--- src/rtl/dmem_arbiter_pkg.sv ---
// ----------------------------------------------------------------------------
// dmem_arb_pkg
// Shared definitions for the data-memory arbiter slice.
//   arb_state_t   : arbiter FSM states (free arbitration, or locked to a port)
//   P_CORE/P_LOAD : port indices for the core load/store port and the loader
//   DEFAULT_DEPTH : default number of valid word locations in the data memory
//   otherPort()   : returns the index of the opposite port of a 2-port pair
// ----------------------------------------------------------------------------
package dmem_arb_pkg;

   typedef enum logic [1:0] {
      ARB   = 2'd0,
      LOCK0 = 2'd1,
      LOCK1 = 2'd2
   } arb_state_t;

   localparam int P_CORE        = 0;
   localparam int P_LOAD        = 1;
   localparam int DEFAULT_DEPTH = 256;

   // With only two requesters the "other" port is simply the inverted index.
   function automatic logic otherPort(input logic port);
      return ~port;
   endfunction

endpackage

--- src/rtl/dmem_arbiter_if.sv ---
// ----------------------------------------------------------------------------
// dmem_arbiter_if
// Requester-side bus of the data-memory arbiter: both ports' commands and the
// shared grant/response signals.
//   req[1:0], lock[1:0], wr[1:0] : per-port request, burst-lock hint, write
//   addr0/addr1, wdata0/wdata1   : per-port word address and write data
//   gnt[1:0]                     : combinational one-hot grant
//   rvalid[1:0], rdata, err      : registered response, one cycle after grant
// Modports:
//   master : the requesters (core port and loader), drive commands
//   slave  : the arbiter, drives grant and response
// ----------------------------------------------------------------------------
interface dmem_arbiter_if #(
   parameter int AW = 32,
   parameter int DW = 32
);

   logic [1:0]    req;
   logic [1:0]    lock;
   logic [1:0]    wr;
   logic [AW-1:0] addr0;
   logic [AW-1:0] addr1;
   logic [DW-1:0] wdata0;
   logic [DW-1:0] wdata1;
   logic [1:0]    gnt;
   logic [1:0]    rvalid;
   logic [DW-1:0] rdata;
   logic          err;

   modport master (
      output req, lock, wr, addr0, addr1, wdata0, wdata1,
      input  gnt, rvalid, rdata, err
   );

   modport slave (
      input  req, lock, wr, addr0, addr1, wdata0, wdata1,
      output gnt, rvalid, rdata, err
   );

endinterface

--- src/rtl/dmem_arbiter_rr_pick2.sv ---
// ----------------------------------------------------------------------------
// rr_pick2
// Combinational 2-way round-robin pick.
//   req_i[1:0] : per-port request
//   rrPtr_i    : port that wins when both request
//   gnt_o[1:0] : one-hot pick, zero when nobody requests
// ----------------------------------------------------------------------------
module rr_pick2
   import dmem_arb_pkg::*;
(
   input  logic [1:0] req_i,
   input  logic       rrPtr_i,
   output logic [1:0] gnt_o
);

   // A lone requester always wins; on contention the round-robin pointer
   // decides, so neither port can starve the other in free arbitration.
   always_comb begin
      gnt_o = 2'b00;
      case (req_i)
         2'b01:   gnt_o[P_CORE] = 1'b1;
         2'b10:   gnt_o[P_LOAD] = 1'b1;
         2'b11: begin
            if (rrPtr_i) begin
               gnt_o[P_LOAD] = 1'b1;
            end else begin
               gnt_o[P_CORE] = 1'b1;
            end
         end
         default: gnt_o = 2'b00;
      endcase
   end

endmodule

--- src/rtl/dmem_arbiter.sv ---
// ----------------------------------------------------------------------------
// dmem_arbiter
// Shares the single-cycle core's data memory between the core load/store port
// (port 0) and the loader port (port 1). Free arbitration is round-robin; a
// granted port holding lock keeps the memory for a burst that is cut off after
// MAX_BURST grants if the other port is waiting.
//   clk, rst   : clock, synchronous active-high reset
//   bus        : requester bus (slave side), commands in, grant/response out
//   mem_A      : memory word address, from the granted port (port 0 if idle)
//   mem_WD     : memory write data, from the granted port
//   mem_we     : memory write enable, only for granted in-range writes
//   mem_RD     : combinational memory read data
// Parameters: AW/DW address/data width, DEPTH valid words, MAX_BURST limit.
// ----------------------------------------------------------------------------
module dmem_arbiter
   import dmem_arb_pkg::*;
#(
   parameter int AW        = 32,
   parameter int DW        = 32,
   parameter int DEPTH     = DEFAULT_DEPTH,
   parameter int MAX_BURST = 4
) (
   input  logic          clk,
   input  logic          rst,
   dmem_arbiter_if.slave bus,
   output logic [AW-1:0] mem_A,
   output logic [DW-1:0] mem_WD,
   output logic          mem_we,
   input  logic [DW-1:0] mem_RD
);

   localparam int            BW        = $clog2(MAX_BURST + 1);
   localparam logic [AW:0]   DEPTH_EXT = (AW+1)'(DEPTH);
   localparam logic [BW-1:0] BURST_MAX = BW'(MAX_BURST);

   arb_state_t    state_q, state_d;
   logic          rrPtr_q, rrPtr_d;
   logic [BW-1:0] burstCnt_q, burstCnt_d;
   logic [BW-1:0] burstInc;
   logic [1:0]    pick;
   logic [1:0]    gnt;
   logic          lockPort;
   logic          gntIdx;
   logic [AW-1:0] selAddr;
   logic [DW-1:0] selData;
   logic          selWr;
   logic          inRange;
   logic [1:0]    rvalid_q;
   logic [DW-1:0] rdata_q;
   logic          err_q;

   rr_pick2 uPick (
      .req_i   (bus.req),
      .rrPtr_i (rrPtr_q),
      .gnt_o   (pick)
   );

   // Burst length including the grant being made this cycle. It saturates so
   // an uncontended burst can run forever without the counter wrapping.
   always_comb begin
      burstInc = burstCnt_q;
      if (burstCnt_q != BURST_MAX) begin
         burstInc = burstCnt_q + BW'(1);
      end
   end

   // The locked states only differ in which port owns the memory.
   always_comb begin
      lockPort = (state_q == LOCK1);
   end

   // Next-state and grant logic. In ARB the round-robin pick is granted and
   // the pointer moves past the winner; a locked winner starts a burst.
   // In a locked state only the owner is served. The burst ends when the owner
   // stops requesting, stops locking, or has used up MAX_BURST grants while
   // the other port is waiting; in the last case the waiting port gets
   // priority in the very next cycle so there is no idle bubble.
   // Reset suppresses all grants so nothing is written in a reset cycle.
   always_comb begin
      state_d    = state_q;
      rrPtr_d    = rrPtr_q;
      burstCnt_d = burstCnt_q;
      gnt        = 2'b00;
      if (!rst) begin
         case (state_q)
            ARB: begin
               gnt = pick;
               if (|pick) begin
                  rrPtr_d = otherPort(pick[P_LOAD]);
                  if (bus.lock[pick[P_LOAD]]) begin
                     state_d    = pick[P_LOAD] ? LOCK1 : LOCK0;
                     burstCnt_d = BW'(1);
                  end
               end
            end
            LOCK0, LOCK1: begin
               if (!bus.req[lockPort]) begin
                  state_d    = ARB;
                  burstCnt_d = '0;
               end else begin
                  gnt[lockPort] = 1'b1;
                  burstCnt_d    = burstInc;
                  if (!bus.lock[lockPort]) begin
                     state_d    = ARB;
                     burstCnt_d = '0;
                  end else if ((burstInc == BURST_MAX) && bus.req[otherPort(lockPort)]) begin
                     state_d    = ARB;
                     rrPtr_d    = otherPort(lockPort);
                     burstCnt_d = '0;
                  end
               end
            end
            default: begin
               state_d    = ARB;
               burstCnt_d = '0;
            end
         endcase
      end
   end

   // Arbitration state register; reset drops any lock immediately and makes
   // port 0 the winner of the next contention.
   always_ff @(posedge clk) begin
      if (rst) begin
         state_q    <= ARB;
         rrPtr_q    <= 1'b0;
         burstCnt_q <= '0;
      end else begin
         state_q    <= state_d;
         rrPtr_q    <= rrPtr_d;
         burstCnt_q <= burstCnt_d;
      end
   end

   // Memory pin mux. With no grant the core port's command is presented so
   // the address bus has a defined, stable source. The range check compares
   // the full address unsigned, so huge addresses never alias into memory.
   always_comb begin
      gntIdx  = gnt[P_LOAD];
      selAddr = gntIdx ? bus.addr1  : bus.addr0;
      selData = gntIdx ? bus.wdata1 : bus.wdata0;
      selWr   = bus.wr[gntIdx];
      inRange = ({1'b0, selAddr} < DEPTH_EXT);
      mem_we  = (|gnt) & selWr & inRange;
   end

   assign mem_A   = selAddr;
   assign mem_WD  = selData;
   assign bus.gnt = gnt;

   // Response registers. Read data is captured at the grant edge for writes
   // too, which gives the pre-write contents; out-of-range accesses return
   // zero with err set. rdata/err hold between grants.
   always_ff @(posedge clk) begin
      if (rst) begin
         rvalid_q <= 2'b00;
         rdata_q  <= '0;
         err_q    <= 1'b0;
      end else begin
         rvalid_q <= gnt;
         if (|gnt) begin
            rdata_q <= inRange ? mem_RD : '0;
            err_q   <= ~inRange;
         end
      end
   end

   assign bus.rvalid = rvalid_q;
   assign bus.rdata  = rdata_q;
   assign bus.err    = err_q;

endmodule

--- src/flat_wrapper.sv ---
// flat-port wrapper written by rule: the top's interface ports become plain ports
module dmem_arbiter_flat import dmem_arb_pkg::*;
#(
   parameter int AW        = 32,
   parameter int DW        = 32,
   parameter int DEPTH     = DEFAULT_DEPTH,
   parameter int MAX_BURST = 4
)
  (clk, rst, mem_A, mem_WD, mem_we, mem_RD, bus_req, bus_lock, bus_wr, bus_addr0, bus_addr1, bus_wdata0, bus_wdata1, bus_gnt, bus_rvalid, bus_rdata, bus_err);
  dmem_arbiter_if #(.AW(AW), .DW(DW)) bus_i ();
  input  logic clk;
  input  logic rst;
  output logic [AW-1:0] mem_A;
  output logic [DW-1:0] mem_WD;
  output logic mem_we;
  input  logic [DW-1:0] mem_RD;
  input wire logic [$bits(bus_i.req)-1:0] bus_req;
  input wire logic [$bits(bus_i.lock)-1:0] bus_lock;
  input wire logic [$bits(bus_i.wr)-1:0] bus_wr;
  input wire logic [$bits(bus_i.addr0)-1:0] bus_addr0;
  input wire logic [$bits(bus_i.addr1)-1:0] bus_addr1;
  input wire logic [$bits(bus_i.wdata0)-1:0] bus_wdata0;
  input wire logic [$bits(bus_i.wdata1)-1:0] bus_wdata1;
  output wire logic [$bits(bus_i.gnt)-1:0] bus_gnt;
  output wire logic [$bits(bus_i.rvalid)-1:0] bus_rvalid;
  output wire logic [$bits(bus_i.rdata)-1:0] bus_rdata;
  output wire logic [$bits(bus_i.err)-1:0] bus_err;
  assign bus_i.req = bus_req;
  assign bus_i.lock = bus_lock;
  assign bus_i.wr = bus_wr;
  assign bus_i.addr0 = bus_addr0;
  assign bus_i.addr1 = bus_addr1;
  assign bus_i.wdata0 = bus_wdata0;
  assign bus_i.wdata1 = bus_wdata1;
  assign bus_gnt = bus_i.gnt;
  assign bus_rvalid = bus_i.rvalid;
  assign bus_rdata = bus_i.rdata;
  assign bus_err = bus_i.err;
  dmem_arbiter #(.AW(AW), .DW(DW), .DEPTH(DEPTH), .MAX_BURST(MAX_BURST)) u_core (.clk(clk), .rst(rst), .bus(bus_i), .mem_A(mem_A), .mem_WD(mem_WD), .mem_we(mem_we), .mem_RD(mem_RD));
endmodule
--- config.mk ---
export PLATFORM = ihp-sg13g2
export DESIGN_NAME = dmem_arbiter_flat
export DESIGN_NICKNAME = d
export VERILOG_FILES = /design/src/rtl/dmem_arbiter_pkg.sv /design/src/rtl/dmem_arbiter_if.sv /design/src/rtl/dmem_arbiter_rr_pick2.sv /design/src/rtl/dmem_arbiter.sv /design/src/flat_wrapper.sv
export SDC_FILE = /design/constraint.sdc
export NUM_CORES = 1
export LEC_CHECK = 0
export BUFFER_PORTS_ARGS = -buffer_cell sg13g2_buf_2
export CAP_MARGIN = 0
export CORE_ASPECT_RATIO = 0.7
export CORE_UTILIZATION = 45
export DETAILED_ROUTE_END_ITERATION = 8
export HOLD_SLACK_MARGIN = 0.03
export PLACE_DENSITY = 0.82
export SETUP_SLACK_MARGIN = 0.15
export SYNTH_ARGS = -nofsm -noshare
export SYNTH_HDL_FRONTEND = slang
export SYNTH_SLANG_ARGS = --single-unit
export TNS_END_PERCENT = 100
--- constraint.sdc ---
create_clock -name clk -period 4.93 [get_ports clk]
set_input_delay 1.479 -clock clk [delete_from_list [all_inputs] [get_ports clk]]
set_output_delay 1.479 -clock clk [all_outputs]
set_load 0.005 [all_outputs]
==> flow_summary.yaml, run 1 <==
power_and_ir_drop:
  p_int_uw: 763
  vdd_drop_max_uv: 1900
  power.density_nw_per_um2: 114
  comb_power_share: 0.284
  p_leak_nw: 332
  switching_share: 0.230
  p_clk_frac: 0.233
  power.total_uw: 992
  power.share.sequential: 0.483
  power.switching_uw: 228
final_layout:
  regArea_sq_um: 2010
  utilization: 0.665
  area_delta_synth_final_pct: 42.7
  finalNonFillerCells: 716
  fillers: 687
  multiInputGateArea_sq_um: 3400
  nets: 879
  final_common_cell: "buf_2"
  final_layout_size_suffix_gt1_frac: 0.398
  antennaDiodeCount: 0
  mostFrequentLayoutCells: "buf_2, nand2_1, mux2_1, buf_1"
sta:
  rsz0062_at_grt: "false"
  tns_ps: 0
  finClkSkew_ps: 3.16
  final_max_slew_viol_count: 0
  slew_headroom: 0.857
  drv_fanout: 0
  clock.fmax_ghz: 0.235
  setup_viol: 0
  fin_crit_ps: 4260
  final-hold-violation-count: 0
  worstMarginPinSlew_ps: 359
  period_share: 0.863
  fin_ws_ps: 673
synthesis:
  ys_seq_area_frac: 0.329
  synth_top_area_cell: "dfrbpq_1"
  synth_top_area_share: 0.329
  synthDistinctLibCells: 33
  avgSynthCellArea_sq_um: 15.8
  synth_area_leaders: "dfrbpq_1, mux2_1, nand2_1, nand4_1, nand3_1"
  synth_compound_area_frac: 0.0306
  ys_ff_latch: 41
  synth_area_sq_um: 6110
  synth_cells: 386
  synth_comb_area_leader: "simple AND/OR/NAND/NOR gates"
  synthMuxAreaShare: 0.202
  synthSimpleGateAreaFrac: 0.323
  synthXorXnorAreaFrac: 0
  synth_warnings: 1
route:
  wl_per_cell_um: 27.1
  top_layer: "Metal5"
  first_iter_violations: 251
  ant_nets: 0
  via_per_inst: 5.41
  wl_metal2_um: 10300
  dr_wl_metal4_um: 431
  drc: 0
  via_count: 3874
  first_pass_iters: 4
  wl_um: 19400
  wl_metal3_um: 8630
clock_tree:
  clockBufferDepth: 2
  clkTransAtPathRegs_ps: 30
  cts_setup_buffers: 0
  cts_buffers: 9
  cts_tree: "done"
  ctsRootBufferMaster: "buf_8"
  ctsResizeCount: 0
  clock_latency_ps: 170
  ctsHoldBuffers: 0
  h-tree-depth: 3
  cts.sink_count: 41
placement:
  pre_cts_slack_ps: 700
  port_buffers: 269
  gp_congestion: 0.636
  dp_hpwl_um: 17100
  placedCellCount: 700
floorplanning:
  tap_cells: 0
  num_io_pins: 270
  coreArea_sq_um: 13100
  dieArea_sq_um: 23100
  fp-row-count: 25
  initial_core_util: 0.466
  die_h_um: 132
  die_w_um: 174
status:
  status: "complete, no violations"
worst_setup_path:
  reg2reg_from: "u_core.state_q[1]$_SDFFE_PP0P_"
  worst_ep_arrival_time_ps: 2780
  crit_fanout: 8
  required_ps: 3450
  critPathLaunchType: "primary input"
  crit_path_start: "bus_req[1]"
  path_class: "primary input to output pin"
  worstSetupEndpointType: "output pin"
hold_path:
  worstHoldPathType: "flop to flop"
  hp-start: "u_core.bus.rdata[6]$_SDFFE_PP0P_"
global_route:
  antenna_found_initial: 0
  grt_pass1_wl_um: 28800
  grt_max_degree: 9
  grt_usage: 0.110
  grt-ovfl-total: 0
  grt_pass1_vias: 4026
job:
  drv_cap: 0
[cells in the mapped netlist]
cell / instances
nand3_1: 33
nor3_2: 1
buf_2: 6
nor3_1: 3
nand2b_1: 5
tiehi: 1
nor2_1: 7
a221oi_1: 4
nand4_1: 34
or4_1: 1
nand2_1: 71
and3_1: 2
a22oi_1: 1
mux2_1: 68
inv_1: 4
nor2_2: 1
buf_4: 9
buf_8: 11
nor4_2: 1
or2_1: 1
o21ai_1: 6
nor2b_2: 3
nor2b_1: 33
a21oi_1: 7
nand3b_1: 2
dfrbpq_1: 41
or3_1: 1
and4_1: 1
nor4_1: 13
buf_1: 7
buf_16: 4
nand2_2: 1
and2_1: 3
[critical path, stage by stage]
cell and delay (ps):
buf_2 100, nor2b_2 190, nand2_2 100, nor2_2 130, buf_1 200, buf_1 250, mux2_1 230, buf_2 100
[sequential cells by signal, summed over array words and instances (netlist names)]
register / cells
u_core.bus.err: 1
u_core.rrPtr_q: 1
u_core.bus.rdata: 32
u_core.bus.rvalid: 2
u_core.state_q: 2
u_core.burstCnt_q: 3
[path summary, 6_finish.rpt]
path	end	slack, ps	cells past startpoint
max	mem_A[6]	670	8
min	u_core.bus.rdata[6]$_SDFFE_PP0P_	300	2
max reg2reg	u_core.bus.rdata[11]$_SDFFE_PP0P_	3310	9
min reg2reg	u_core.bus.rdata[6]$_SDFFE_PP0P_	300	2
[cell type report]
cell class                 count  share of cell area
multi-input combinational    303               0.390
tie                           41              0.0341
clock inverter                 7             0.00437
sequential                    41               0.230
clock buffer                   9              0.0243
inverter                       4             0.00250
timing repair buffer         311               0.315
[power by group through the flow]
stage	combinational (mW)	clock (mW)	sequential, mW
2_1_floorplan	0.192	0	0.479
3_3_place_gp	0.269	0	0.483
3_5_place_dp	0.278	0	0.483
4_1_cts	0.279	0.237	0.479
5_1_grt	0.303	0.253	0.481
6_report	0.281	0.231	0.479
[layer usage]
metal,track usage,vias up
Metal1,-,2014
Metal5,0,-
Metal4,0.00200,6
Metal2,0.274,1770
Metal3,0.176,84
[logic make-up after synthesis]
| family | Yosys count |
|---|---|
| muxes | 68 |
| AOI/OAI and AO/OA | 18 |
| other | 1 |
| and+or+nand+nor | 217 |
| buffers and inverters | 41 |
| DFF | 41 |
[stage by stage]
step	hold slack, ps	area, sq um
floorplan	288	6400
global placement	292	8470
detailed placement	296	8470
CTS	304	8720
global route	320	8720
finish	299	8720
Power figures use the tool's default switching activity.
==> run 2, diff against run 1 <==
==> constraint.sdc (replaced) <==
create_clock -name clk -period 4.93 [get_ports clk]
set_input_delay 0.493 -clock clk [delete_from_list [all_inputs] [get_ports clk]]
set_output_delay 0.493 -clock clk [all_outputs]
set_load 0.005 [all_outputs]
==> run 2 against run 1 <==
  * First-iteration DRC count fell by 17%
  * Cell count fell by 0.28%
  * Critical path depth rose by 2
  * Non-clock buffer count fell by 2
  * Total power barely moved
  * Via count fell by 0.54%
  * Largest power group unchanged
  * Register-to-register slack barely moved
  * Sequential share of layout area barely moved
  * Routed wire length rose by 0.28%
==> flow_summary.yaml, run 2 (synthesis results as in run 1) <==
sta:
  period_share: 0.547
  fin_ws_ps: 2230
  drv_fanout: 0
  clock.fmax_ghz: 0.371
  final_max_slew_viol_count: 0
  setup_viol: 0
  hold_ws_ps: 299
  finClkSkew_ps: 2.18
  final-hold-violation-count: 0
  rsz0062_at_grt: "false"
  tns_ps: 0
  slew_headroom: 0.832
  worstMarginPinSlew_ps: 422
  fin_crit_ps: 2700
status:
  status: "complete, no violations"
worst_setup_path:
  worstSetupEndpointType: "output pin"
  critPathLaunchType: "primary input"
  crit_fanout: 8
  worst_ep_arrival_time_ps: 2200
  required_ps: 4440
  path_class: "primary input to output pin"
floorplanning:
  num_io_pins: 270
  coreArea_sq_um: 13100
  die_h_um: 132
  tap_cells: 0
  dieArea_sq_um: 23100
  initial_core_util: 0.466
  die_w_um: 174
  fp-row-count: 25
power_and_ir_drop:
  p_leak_nw: 327
  power.share.sequential: 0.484
  power.switching_uw: 228
  p_clk_frac: 0.234
  vdd_drop_max_uv: 3300
  p_int_uw: 762
  power.density_nw_per_um2: 114
  switching_share: 0.230
  comb_power_share: 0.282
  power.total_uw: 991
global_route:
  grt_pass1_vias: 4066
  grt-ovfl-total: 0
  grt_max_degree: 9
  grt_usage: 0.111
  antenna_found_initial: 0
  grt_pass1_wl_um: 28700
route:
  via_count: 3853
  top_layer: "Metal4"
  first_pass_iters: 4
  drc: 0
  wl_um: 19400
  wl_metal2_um: 10400
  wl_metal3_um: 8550
  dr_wl_metal4_um: 491
  ant_nets: 0
  wl_per_cell_um: 27.2
  via_per_inst: 5.40
  first_iter_violations: 208
placement:
  dp_hpwl_um: 17100
  place_area_sq_um: 8460
  port_buffers: 269
  gp_congestion: 0.648
  pre_cts_slack_ps: 2230
  placedCellCount: 698
final_layout:
  nets: 877
  final_common_cell: "buf_2"
  stdcell_area_sq_um: 8710
  utilization: 0.664
  area_delta_synth_final_pct: 42.5
  finalNonFillerCells: 714
  final_layout_size_suffix_gt1_frac: 0.399
  antennaDiodeCount: 0
  mostFrequentLayoutCells: "buf_2, nand2_1, mux2_1, dfrbpq_1, tiehi"
  largest_reg_flops: 32
clock_tree:
  ctsHoldBuffers: 0
  clockBufferDepth: 2
  h-tree-depth: 3
  clkTransAtPathRegs_ps: 30
  cts_buffers: 9
  cts_setup_buffers: 0
  cts_tree: "done"
  ctsRootBufferMaster: "buf_8"
  ctsResizeCount: 0
  cts.sink_count: 41
  clock_latency_ps: 170
hold_path:
  worstHoldPathType: "flop to flop"
job:
  drv_cap: 0
-- run 2: path summary, 6_finish.rpt --
kind	from	endpoint	slack (ps)	cells past startpoint
worst min-delay path	u_core.bus.rdata[8]$_SDFFE_PP0P_	u_core.bus.rdata[8]$_SDFFE_PP0P_	300	2
worst max-delay path	bus_req[1]	mem_WD[26]	2230	10
worst min register to register	u_core.bus.rdata[8]$_SDFFE_PP0P_	u_core.bus.rdata[8]$_SDFFE_PP0P_	300	2
worst max register to register	u_core.state_q[1]$_SDFFE_PP0P_	u_core.bus.rdata[4]$_SDFFE_PP0P_	3300	8
-- run 2: final cells by class --
class	instances	area (sq um)
Timing Repair Buffer	309	2730
Inverter	4	21.8
Sequential cell	41	2010
Fill cell	710	4400
Clock buffer	9	212
Tie cell	41	298
Clock inverter	7	38.1
Multi-Input combinational cell	303	3400
-- run 2: power by group through the flow --
stage	logic, mW	clock network [mW]	registers [mW]
2_1_floorplan	0.192	0	0.479
3_3_place_gp	0.268	0	0.483
3_5_place_dp	0.277	0	0.484
4_1_cts	0.278	0.237	0.480
5_1_grt	0.301	0.250	0.481
6_report	0.280	0.231	0.480
-- run 2: per-layer routing --
layer	GRT usage	vias to the layer above
Metal4	0.00120	0
Metal5	0	-
Metal3	0.176	97
Metal1	-	2012
Metal2	0.279	1744
-- run 2: critical path, cell delays in order --
cell and delay, ps:
buf_2 100, nor2b_2 180, nand2_2 110, nor2_2 170, buf_1 170, buf_1 210
buf_1 210, buf_1 250, mux2_1 220, buf_2 80
==> run 3, diff against run 2 <==
--- a/config.mk
+++ b/config.mk
@@ -5,13 +5,14 @@
 export SDC_FILE = /design/constraint.sdc
 export NUM_CORES = 1
 export LEC_CHECK = 0
+export ABC_AREA = 1
 export BUFFER_PORTS_ARGS = -buffer_cell sg13g2_buf_2
 export CAP_MARGIN = 0
 export CORE_ASPECT_RATIO = 0.7
-export CORE_UTILIZATION = 45
+export CORE_UTILIZATION = 43
 export DETAILED_ROUTE_END_ITERATION = 8
 export HOLD_SLACK_MARGIN = 0.03
-export PLACE_DENSITY = 0.82
+export PLACE_DENSITY = 0.81
 export SETUP_SLACK_MARGIN = 0.15
 export SYNTH_ARGS = -nofsm -noshare
 export SYNTH_HDL_FRONTEND = slang
==> constraint.sdc (replaced) <==
create_clock -name clk -period 2.8 [get_ports clk]
set_input_delay 0.28 -clock clk [delete_from_list [all_inputs] [get_ports clk]]
set_output_delay 0.28 -clock clk [all_outputs]
set_load 0.005 [all_outputs]
==> run 3 against run 2 <==
  * Synthesized cell count rose by 7.0%
  * Cell count rose by 4.9%
  * Highest routed layer unchanged
  * Combinational power increased to 3.8 times the previous value
  * Largest cell class unchanged
  * Total power rose by 140%
==> flow_summary.yaml, run 3 <==
power_and_ir_drop:
  vdd_drop_max_uv: 6600
  power.density_nw_per_um2: 280
  p_leak_nw: 293
final_layout:
  utilization: 0.687
  final_layout_size_suffix_gt1_frac: 0.421
  nets: 912
  fillers: 654
  final_common_cell: "buf_2"
  mostFrequentLayoutCells: "buf_2, inv_1, nand2_1, o21ai_1, a21oi_1"
  antennaDiodeCount: 0
  area_delta_synth_final_pct: 51.8
  largest_reg_flops: 32
  stdcell_area_sq_um: 8470
worst_setup_path:
  rr_worst_depth: 17
  required_ps: 2520
  path_class: "flop to output pin"
  critPathLaunchType: "flop"
  worst_ep_arrival_time_ps: 2010
  r2r_setup_slack_ps: 580
  crit_fanout: 8
  r2r_end: "u_core.bus.rdata[30]$_SDFFE_PP0P_"
  worstSetupEndpointType: "output pin"
  reg2reg_from: "u_core.state_q[1]$_SDFFE_PP0P_"
floorplanning:
  tap_cells: 0
  die_w_um: 171
  die_h_um: 130
  num_io_pins: 270
  fp-row-count: 24
  dieArea_sq_um: 22300
  coreArea_sq_um: 12300
  initial_core_util: 0.453
global_route:
  grt_pass1_wl_um: 27600
  grt_usage: 0.110
  grt_max_degree: 9
  antenna_found_initial: 0
  grt-ovfl-total: 0
  grt_pass1_vias: 3898
sta:
  final_max_slew_viol_count: 0
  period_share: 0.819
  rsz0062_at_grt: "false"
  setup_viol: 0
  clock.fmax_ghz: 0.436
  slew_headroom: 0.898
  finClkSkew_ps: 7.96
  worstMarginPinSlew_ps: 257
  drv_fanout: 0
  final-hold-violation-count: 0
  tns_ps: 0
  fin_crit_ps: 2290
placement:
  dp_hpwl_um: 16900
  place_area_sq_um: 8300
  gp_congestion: 0.608
  port_buffers: 269
clock_tree:
  cts.sink_count: 41
  clockBufferDepth: 2
  clock_latency_ps: 230
  ctsResizeCount: 0
  ctsHoldBuffers: 0
  cts_setup_buffers: 0
  clkTransAtPathRegs_ps: 50
  cts_buffers: 9
  cts_tree: "done"
  ctsRootBufferMaster: "buf_4"
  h-tree-depth: 3
synthesis:
  ys_seq_area_frac: 0.360
  synth_top_area_share: 0.360
  avgSynthCellArea_sq_um: 13.5
  synth_area_sq_um: 5580
  synth_area_leaders: "dfrbpq_1, mux2_1, o21ai_1, nand2_1, a21oi_1"
  synthDistinctLibCells: 23
  synthTopCellsByCount: "inv_1, nand2_1, o21ai_1, a21oi_1, dfrbpq_1"
  synth.most_common_cell: "inv_1"
  synth_warnings: 1
  synth_top_area_cell: "dfrbpq_1"
  dominantRegCellSynth: "dfrbpq_1"
  ys_ff_latch: 41
  synth_cells: 413
route:
  ant_nets: 0
  wl_per_cell_um: 25.4
  first_pass_iters: 4
  drc: 0
  via_per_inst: 5.01
  first_iter_violations: 218
  via_count: 3750
  wl_um: 19000
hold_path:
  hp-start: "rst"
  worstHoldPathType: "primary input to flop"
  hold_depth: 2
  holdPathEnd: "u_core.rrPtr_q$_SDFFE_PP0P_"
job:
  drv_cap: 0
status:
  status: "complete, no violations"
==> run 3: changes by cell type after synthesis, sizes merged, moves of 15 or more <==
| cell | before | now |
|---|---|---|
| nand2 | 72 | 56 |
| nand3 | 33 | 18 |
| inv | 4 | 62 |
| nand4 | 34 | 0 |
| mux2 | 68 | 40 |
| a21oi | 7 | 43 |
| o21ai | 6 | 45 |
==> run 3: how the worst max path moves through the flow <==
stage | from | depth (start not counted) | slack, ps | end
2_1_floorplan | rst | 14 | 1280 | u_core.bus.rdata[10]$_SDFFE_PP0P_
3_3_place_gp | bus_req[0] | 17 | 690 | u_core.bus.rdata[23]$_SDFFE_PP0P_
3_5_place_dp | bus_req[0] | 17 | 560 | u_core.bus.rdata[29]$_SDFFE_PP0P_
4_1_cts | u_core.state_q[1]$_SDFFE_PP0P_ | 11 | 500 | mem_WD[17]
5_1_grt | u_core.state_q[1]$_SDFFE_PP0P_ | 11 | 290 | mem_WD[17]
6_report | u_core.state_q[1]$_SDFFE_PP0P_ | 11 | 510 | mem_WD[17]
==> run 3: routing by layer <==
layer | global-route usage | vias up | wire [um]
Metal1 | - | 1988 | -
Metal2 | 0.278 | 1694 | 10600
Metal3 | 0.171 | 68 | 8010
Metal4 | 0 | 0 | 392
Metal5 | 0 | - | 0
==> run 3: final cells by class <==
cell class / count / area (sq um) / share of cell area
clock buffer: 9 / 131 / 0.0154
clock inverter: 7 / 38.1 / 0.00450
inverter: 62 / 337 / 0.0399
multi-input combinational: 281 / 2930 / 0.346
sequential: 41 / 2010 / 0.237
tie: 41 / 298 / 0.0351
timing repair buffer: 308 / 2730 / 0.322
==> run 3: cells by family after synthesis <==
kind of cell / synth area share
other: 0.00130
AND/OR/NAND/NOR: 0.250
multiplexers: 0.130
buffers and inverters: 0.114
AO/OA/AOI/OAI: 0.145
flip-flops: 0.360
==> run 3: power by group <==
group          internal, mW  switching, mW  total (mW)
Clock                 0.126          0.143       0.269
Combinational         0.519          0.531        1.05
Sequential            0.993         0.0603        1.05
==> run 3: per-stage QoR <==
step,power [mW],hold slack (ps),worst slack [ps],cells
after floorplan,1.69,270,1280,453
after CTS,2.38,218,502,749
after detailed placement,2.11,295,557,733
after global routing,2.51,216,295,749
final,2.37,221,507,749
after global placement,2.07,284,688,733
==> run 3: worst max-delay path, cell delays in order (launching register included) <==
cell and delay (ps):
dfrbpq_1 230, inv_1 60, nor2_2 60, nand2_1 90
nand2_2 80, nand2_2 70, buf_1 190, buf_1 250
buf_1 230, buf_1 230, mux2_1 200, buf_2 90
